[config.mk]
export PLATFORM = ihp-sg13g2
export DESIGN_NAME = seq_mul
export DESIGN_NICKNAME = d
export VERILOG_FILES = /design/src/rtl/seq_mul_pkg.sv /design/src/rtl/mul_digit_pp.sv /design/src/rtl/seq_mul.sv
export SDC_FILE = /design/constraint.sdc
export NUM_CORES = 2
export LEC_CHECK = 0
export ABC_AREA = 1
export BUFFER_PORTS_ARGS = -buffer_cell sg13g2_buf_2
export CAP_MARGIN = 20
export CELL_PAD_IN_SITES_DETAIL_PLACEMENT = 0
export CELL_PAD_IN_SITES_GLOBAL_PLACEMENT = 1
export CORE_ASPECT_RATIO = 0.7
export CORE_MARGIN = 25
export CORE_UTILIZATION = 52
export CTS_CLUSTER_DIAMETER = 30
export DETAILED_ROUTE_END_ITERATION = 8
export PLACE_DENSITY = 0.88
export SYNTH_ARGS = -nofsm -noshare
export SYNTH_HDL_FRONTEND = slang
export SYNTH_SLANG_ARGS = --single-unit
[constraint.sdc]
create_clock -name clk -period 19.2 [get_ports clk]
set_input_delay 3.84 -clock clk [delete_from_list [all_inputs] [get_ports clk]]
set_output_delay 3.84 -clock clk [all_outputs]
set_load 0.005 [all_outputs]
[src/rtl/seq_mul_pkg.sv]
// Shared types and helpers for the iterative shift-add multiplier.
package seq_mul_pkg;

  typedef enum logic [1:0] {
    IDLE = 2'd0,
    BUSY = 2'd1,
    DONE = 2'd2
  } state_t;

  // Widest operand the magnitude helper can handle.
  localparam int MAX_W = 256;

  // Number of BUSY iterations for a given operand width and digit size.
  function automatic int calc_iters(input int width, input int digit);
    return width / digit;
  endfunction

  // Two's-complement magnitude when neg is set, otherwise pass-through.
  // Callers keep only their low WIDTH bits. The most negative value maps to
  // itself, which is the correct unsigned magnitude.
  function automatic logic [MAX_W-1:0] abs_w(input logic [MAX_W-1:0] x,
                                             input logic             neg);
    return neg ? (~x + MAX_W'(1)) : x;
  endfunction

endpackage

[src/rtl/mul_digit_pp.sv]
// Combinational WIDTH x DIGIT partial-product generator. Kept as its own
// block so the inner AND/add array can be optimised in isolation.
module mul_digit_pp #(
  parameter int WIDTH = 64,
  parameter int DIGIT = 4
) (
  input  logic [WIDTH-1:0]       a,
  input  logic [DIGIT-1:0]       d,
  output logic [WIDTH+DIGIT-1:0] pp
);

  // Sum of a shifted by each set bit of the digit.
  always_comb begin
    pp = '0;
    for (int i = 0; i < DIGIT; i++) begin
      if (d[i]) pp = pp + ((WIDTH+DIGIT)'(a) << i);
    end
  end

endmodule

[src/rtl/seq_mul.sv]
// Iterative signed/unsigned multiplier: DIGIT multiplier bits per cycle,
// valid/ready on both sides, one product per N+2 cycles.
module seq_mul
  import seq_mul_pkg::*;
#(
  parameter int WIDTH = 64,
  parameter int DIGIT = 4
) (
  input  logic                 clk,
  input  logic                 rst,
  input  logic                 in_valid,
  output logic                 in_ready,
  input  logic [WIDTH-1:0]     a,
  input  logic [WIDTH-1:0]     b,
  input  logic                 is_signed,
  output logic                 out_valid,
  input  logic                 out_ready,
  output logic [2*WIDTH-1:0]   mul
);

  localparam int N     = calc_iters(WIDTH, DIGIT);
  localparam int CNT_W = (N > 1) ? $clog2(N) : 1;

  if (WIDTH < 2 || DIGIT < 1 || DIGIT > WIDTH || (WIDTH % DIGIT) != 0 ||
      WIDTH > MAX_W) begin : g_bad_params
    $error("seq_mul: WIDTH must be >= 2, <= MAX_W and a multiple of DIGIT");
  end

  state_t               state, state_nxt;
  logic [WIDTH-1:0]     a_mag, b_mag;
  logic                 neg;
  logic [CNT_W-1:0]     cnt;
  logic [2*WIDTH-1:0]   acc, acc_nxt, pp_sh;
  logic [WIDTH+DIGIT-1:0] pp;
  logic [MAX_W-1:0]     a_abs, b_abs;
  logic                 last;

  // Operand magnitudes are taken only at the accept edge.
  assign a_abs = abs_w(MAX_W'(a), is_signed & a[WIDTH-1]);
  assign b_abs = abs_w(MAX_W'(b), is_signed & b[WIDTH-1]);

  mul_digit_pp #(.WIDTH(WIDTH), .DIGIT(DIGIT)) u_pp (
    .a  (a_mag),
    .d  (b_mag[DIGIT-1:0]),
    .pp (pp)
  );

  // Partial product lands at bit cnt*DIGIT of the double-width accumulator.
  assign pp_sh   = (2*WIDTH)'(pp) << (cnt * DIGIT);
  assign acc_nxt = acc + pp_sh;
  assign last    = (cnt == CNT_W'(N - 1));

  // State register.
  always_ff @(posedge clk) begin
    if (rst) state <= IDLE;
    else     state <= state_nxt;
  end

  // Next-state and handshake outputs.
  always_comb begin
    state_nxt = state;
    in_ready  = 1'b0;
    out_valid = 1'b0;
    case (state)
      IDLE: begin
        in_ready = 1'b1;
        if (in_valid) state_nxt = BUSY;
      end
      BUSY: begin
        if (last) state_nxt = DONE;
      end
      DONE: begin
        out_valid = 1'b1;
        if (out_ready) state_nxt = IDLE;
      end
      default: state_nxt = IDLE;
    endcase
  end

  // Operand capture, shift-add iteration and final sign fixup.
  always_ff @(posedge clk) begin
    if (rst) begin
      a_mag <= '0;
      b_mag <= '0;
      neg   <= 1'b0;
      cnt   <= '0;
      acc   <= '0;
      mul   <= '0;
    end else begin
      case (state)
        IDLE: begin
          if (in_valid) begin
            a_mag <= a_abs[WIDTH-1:0];
            b_mag <= b_abs[WIDTH-1:0];
            neg   <= is_signed & (a[WIDTH-1] ^ b[WIDTH-1]);
            cnt   <= '0;
            acc   <= '0;
          end
        end
        BUSY: begin
          acc   <= acc_nxt;
          b_mag <= b_mag >> DIGIT;
          cnt   <= cnt + CNT_W'(1);
          if (last) mul <= neg ? -acc_nxt : acc_nxt;
        end
        default: ;
      endcase
    end
  end

endmodule

# Word level (Yosys, flattened, before mapping)
# Index checks and enable logic that the tools add are counted.
word_totals:
  regBits: 391
  elab_cells: 53
  output_inout_bits: 130
  inputBits: 133
op_classes:
  eq_ne: 6
  reduce_logical: 6
  bitwise: 6
  add_sub_neg: 8
  mux: 19
  n_shift: 1
op_table:
  columns: ["cell", "count"]
  rows:
  - ["$mux W128", 2]
  - ["$mux W64", 4]
  - ["$pmux W128 S2", 1]
  - ["$mux W68", 3]
  - ["$add A128 B128 Y128", 1]
  - ["$add A64 B1 Y64 const B", 2]
  - ["$neg A128 Y128", 1]
  - ["$not A64 Y64", 2]
  - ["$pmux W64 S2", 1]
  - ["$shl A68 B6 Y128", 1]
  - ["$add A68 B65 Y68", 1]
  - ["$add A68 B66 Y68", 1]
  - ["$add A68 B67 Y68", 1]
  - ["$pmux W4 S2", 1]
  - ["$mux W2", 3]
  - ["$ne A2 B2 Y1 const B", 3]
  - ["$pmux W2 S3", 1]
  - ["$reduce_and A2 Y1", 3]
  - ["$add A4 B1 Y4 const B", 1]
  - ["$eq A4 B4 Y1 const B", 1]
  - ["$mux W4", 1]
  - ["$and A1 B1 Y1", 3]
  - ["$reduce_and A3 Y1", 1]
  - ["$eq A2 B1 Y1 const B", 1]
  - ["other kinds (5)", 6]

# Depth between registers and ports, before layout
logic_depth:
  depth_word: 11
  ltp_mapped: 134

# Modules after synthesis
# From an unflattened synthesis, not the netlist that was laid out.
hier_totals:
  cells_unflattened: 7262
  hier_area_um2: 80137.7
by_module_without_submodules:
  columns: ["mod", "cells_each", "area_each_um2", "seq_area_each_um2", "instances"]
  rows:
  - ["seq_mul", 4989, 58379.5, 19154.6, 1]
  - ["mul_digit_pp", 2273, 21758.2, 0.0, 1]

# Least setup slack after synthesis
# No wires, ideal clock.
synth_path:
  path_type: "reg2reg"
  from: "reg b_mag[0]"
  to: "reg mul[125]"
  required_time_ns: 19.082
  setup_slack_ns: 10.411
  path_buffers: 5
  t_arrival_ns: 8.671
  stages_incl_launch_ff: 113
  synth_period_minus_slack_ns: 8.789
  path_cell_list: "dfrbpq_1 buf_16 buf_16 nand2_2 xnor2_1 inv_1 nand3_1 nand2_2 nand2_2 nand3_1 buf_8 nand2_2 xor2_1 nand2_2 a21oi_1 a21oi_1 nand2_2 nand2_1 [... 77 more ...] nand4_1 nor2_2 nand3b_1 buf_4 nor3_2 nand2_2 nor3_2 nand3_1 nor2_2 nand2_2 nor3_2 nand3_1 nor2_2 nand3_1 nand2_1 nand2_2 nor2b_2 nor2b_2"
synth_between:
  elab_chain_cells: 11
synth_lines:
  columns: ["element", "line_no", "source"]
  rows:
  - ["start, declared", "seq_mul.sv:30", "logic [WIDTH-1:0] a_mag, b_mag;"]
  - ["start signal, assigned", "seq_mul.sv:94", "b_mag <= b_abs[WIDTH-1:0];"]
  - ["start signal, assigned", "seq_mul.sv:102", "b_mag <= b_mag >> DIGIT;"]
  - ["$mux W64 (*)", "mul_digit_pp.sv:16", "if (d[i]) pp = pp + ((WIDTH+DIGIT)'(a) << i);"]
  - ["$add A68 B65 Y68", "mul_digit_pp.sv:16", null]
  - ["$mux W68 (*)", "mul_digit_pp.sv:16", null]
  - ["$add A68 B66 Y68", "mul_digit_pp.sv:16", null]
  - ["$mux W68 (*)", "mul_digit_pp.sv:16", null]
  - ["$add A68 B67 Y68", "mul_digit_pp.sv:16", null]
  - ["$mux W68 (*)", "mul_digit_pp.sv:16", null]
  - ["$shl A68 B6 Y128 (*)", "seq_mul.sv:49", "assign pp_sh = (2*WIDTH)'(pp) << (cnt * DIGIT);"]
  - ["$add A128 B128 Y128 (*)", "seq_mul.sv:50", "assign acc_nxt = acc + pp_sh;"]
  - ["$neg A128 Y128", "seq_mul.sv:104", "if (last) mul <= neg ? -acc_nxt : acc_nxt;"]
  - ["$mux W128 (*)", "seq_mul.sv:104", null]
  - ["end signal, assigned", "seq_mul.sv:104", null]
  - ["end, declared", "seq_mul.sv:18", "output logic [2*WIDTH-1:0] mul"]
# Every way passes the cells marked *; elsewhere a longest branch is shown, timed or not.
# A chain may end at the register's enable or synchronous reset.

# Worst setup path in the final report
layout_path:
  from: "reg a_mag[3]"
  to: "reg mul[125]"
layout_between:
  elab_chain_cells: 11
layout_lines:
  columns: ["element", "line_no", "source"]
  rows:
  - ["start, declared", "seq_mul.sv:30", null]
  - ["start signal, assigned", "seq_mul.sv:93", "a_mag <= a_abs[WIDTH-1:0];"]
  - ["$mux W64", "mul_digit_pp.sv:16", null]
  - ["$add A68 B65 Y68", "mul_digit_pp.sv:16", null]
  - ["$mux W68", "mul_digit_pp.sv:16", null]
  - ["$add A68 B66 Y68", "mul_digit_pp.sv:16", null]
  - ["$mux W68", "mul_digit_pp.sv:16", null]
  - ["$add A68 B67 Y68", "mul_digit_pp.sv:16", null]
  - ["$mux W68 (*)", "mul_digit_pp.sv:16", null]
  - ["$shl A68 B6 Y128 (*)", "seq_mul.sv:49", null]
  - ["$add A128 B128 Y128 (*)", "seq_mul.sv:50", null]
  - ["$neg A128 Y128", "seq_mul.sv:104", null]
  - ["$mux W128 (*)", "seq_mul.sv:104", null]
# Marks and branches as above.

==> reports/metrics.cfg <==
[worst_setup_path]
worstPathArrival_ns = 11.45
cpMostUsedCell = nor2_2
worst_path_largest_cell_delay_ns = 0.29
critical_path_class = flip-flop to flip-flop
endpoint_kind = flip-flop
cp-start-kind = flip-flop
critical_path_required_ns = 19.47
cp_slowest_cell = nand3_1
crit_path_max_fanout = 8

[die]
die_h_um = 379
row_count = 86
die_area_sq_mm = 0.197
die_x_um = 519
io_pins = 263
initial_core_util_pct = 52.6
core_region_area_sq_mm = 0.152
taps = 0

[timing]
skew_ns = 0.0312
fmax_mhz = 89.5
finalSetupTns_ns = 0
max_slew_margin_pct = 77.5
fin_crit_sh_pct = 58.2
period_needed_ns = 11.18
rsz0062_at_grt = no
tightest_slew_ns = 0.565
setup_violations = 0
drv_slew = 0
drv_fanout = 1
timing.final.hold_violations = 0

[grt]
overflow = 0
grt_usage_pct = 13.0
grt_pass1_vias = 47666
antenna_found_initial = 0
grt_pass1_wl_um = 311000
grt_max_degree = 17

[power_and_ir_drop]
p_per_area_mw_per_mm2 = 41.2
ir_worst_vdd_mv = 2.04
p_leak_nw = 4220

[detailed_routing]
drc = 0
routed_wl_um = 203000
vias = 47579
drt_pre_antenna_iters = 5
vias_per_cell = 5.86
drt_iter0_markers = 2584
post_drt_wl_per_cell_um = 25.0
drt.antenna.violating_nets = 0

[cts]
cts.sinks = 391
postCtsSetupBuffers = 0
worstSkewPairLatency_ns = 0.42
cts_buffers = 162
cts.clk_slew.worst_paths_ns = 0.02
cts_root_buf = buf_16
ctsResizeCount = 0
tritoncts = built
htree_levels = 5
clock_path_buffers = 4
ctsHoldBuffers = 0

[synthesis]
synthTopCellsByArea = dfrbpq_1 (24%), nand2_1 (15%), a21oi_1 (7.9%)
synth_top_area_cell = dfrbpq_1
netlist_area_sq_mm = 0.0802
synthDistinctLibCells = 39
ys.flop_type = dfrbpq_1
ys_seq_elements = 391
ys_top_cells_by_count = nand2_1 (1617), nor2_1 (717), inv_1 (706)
yosysSeqAreaShare_pct = 23.9
synth_warnings = 1
synthMostInstantiatedCell = nand2_1
synth_top_area_share_pct = 23.9
netlist_instances = 7225
syn-mean-instance-area_sq_um = 11.1

[layout]
area_delta_synth_final_pct = 14.8
instances_no_fill = 8119
final_net_count = 8165
fin_area_sq_mm = 0.0920
antenna_cells = 0
drive_gt1_share_pct = 11.1

[run]
drv_cap = 0

[status]
violations = max-fanout violations
status = complete, but fails checks

[placed_design]
place_area_sq_mm = 0.0830
place_congestion = 0.576
place_inst = 7868
dp_hpwl_um = 169000
port_buffers = 262

[hold_path]
hp-class = flip-flop to flip-flop

[final cells by class]
cell class	instances	area, sq um
fillers	8833	60300
multi-input cells	5637	51200
flip-flops and latches	391	19200
clock buffers	204	8750
repair buffers	679	5400
inverters	770	4350
tie cells	391	2840
clock inverters	47	325
[final timing paths]
path / startpoint / endpoint / slack, ns / cells past startpoint
worst max-delay path: a_mag[3] / mul[125] / 8.02 / 107
worst min-delay path: b_mag[40] / b_mag[40] / 0.30 / 2
worst max register to register: a_mag[3] / mul[125] / 8.02 / 107
worst min register to register: b_mag[40] / b_mag[40] / 0.30 / 2
[sequential cells by signal, summed over array words and instances, names as in the netlist]
name	flops
acc	128
b_mag	64
a_mag	64
state	2
mul	128
cnt	4
neg	1
[metrics by stage]
step                      setup WS [ns]  util (%)  hold slack, ns  power (mW)
final                              8.02      60.4           0.299        3.79
after global routing               6.81      60.4           0.312        3.91
after CTS                          8.19      60.4           0.300        3.78
after detailed placement           8.43      54.5           0.293        1.84
after global placement             8.70      54.5           0.291        1.83
after floorplan                   10.41         -           0.281        1.69
[cells in the final DEF (no fill, tap or decap), types with 376 or more instances in the layout]
cell and count:
a21oi_1 700, buf_1 417, dfrbpq_1 391, inv_1 731, nand2_1 1617, nand3_1 696
nor2_1 717, o21ai_1 449, tiehi 391, xnor2_1 376
[where the power goes]
part	switching (mW)	total, mW	internal, mW
logic	0.444	0.670	0.225
clock network	0.475	1.94	1.46
registers	0.0285	1.18	1.15
total	0.948	3.79	2.84
[metal layers]
layer   track usage [%]  routed length [um]  vias to the layer above  part of all wire [%]
Metal3             24.0              102000                     1199                    50
Metal2             27.8               92300                    21616                    46
Metal1                -                   -                    24683                     -
Metal4            0.340                7540                       81                   3.7
Metal5            0.174                1240                        -                  0.61
[worst max-delay path, delay by kind of cell (launching register included)]
kind	cells	cell delay (ns)
flops	1	0.18
xor+xnor	5	0.69
compound gates	7	0.93
simple gates	90	8.71
buf+inv	5	0.47
[cells by family after synthesis]
family,count (synthesis),synth area share [%]
AOI/OAI and AO/OA,1363,16.3
xor gates and xnor gates,497,9.00
buffers and inverters,1196,12.2
DFF,391,23.9
muxes,2,0.0453
other,1,0.00905
and+or+nand+nor,3775,38.6
(Power assumes the default switching activity.)
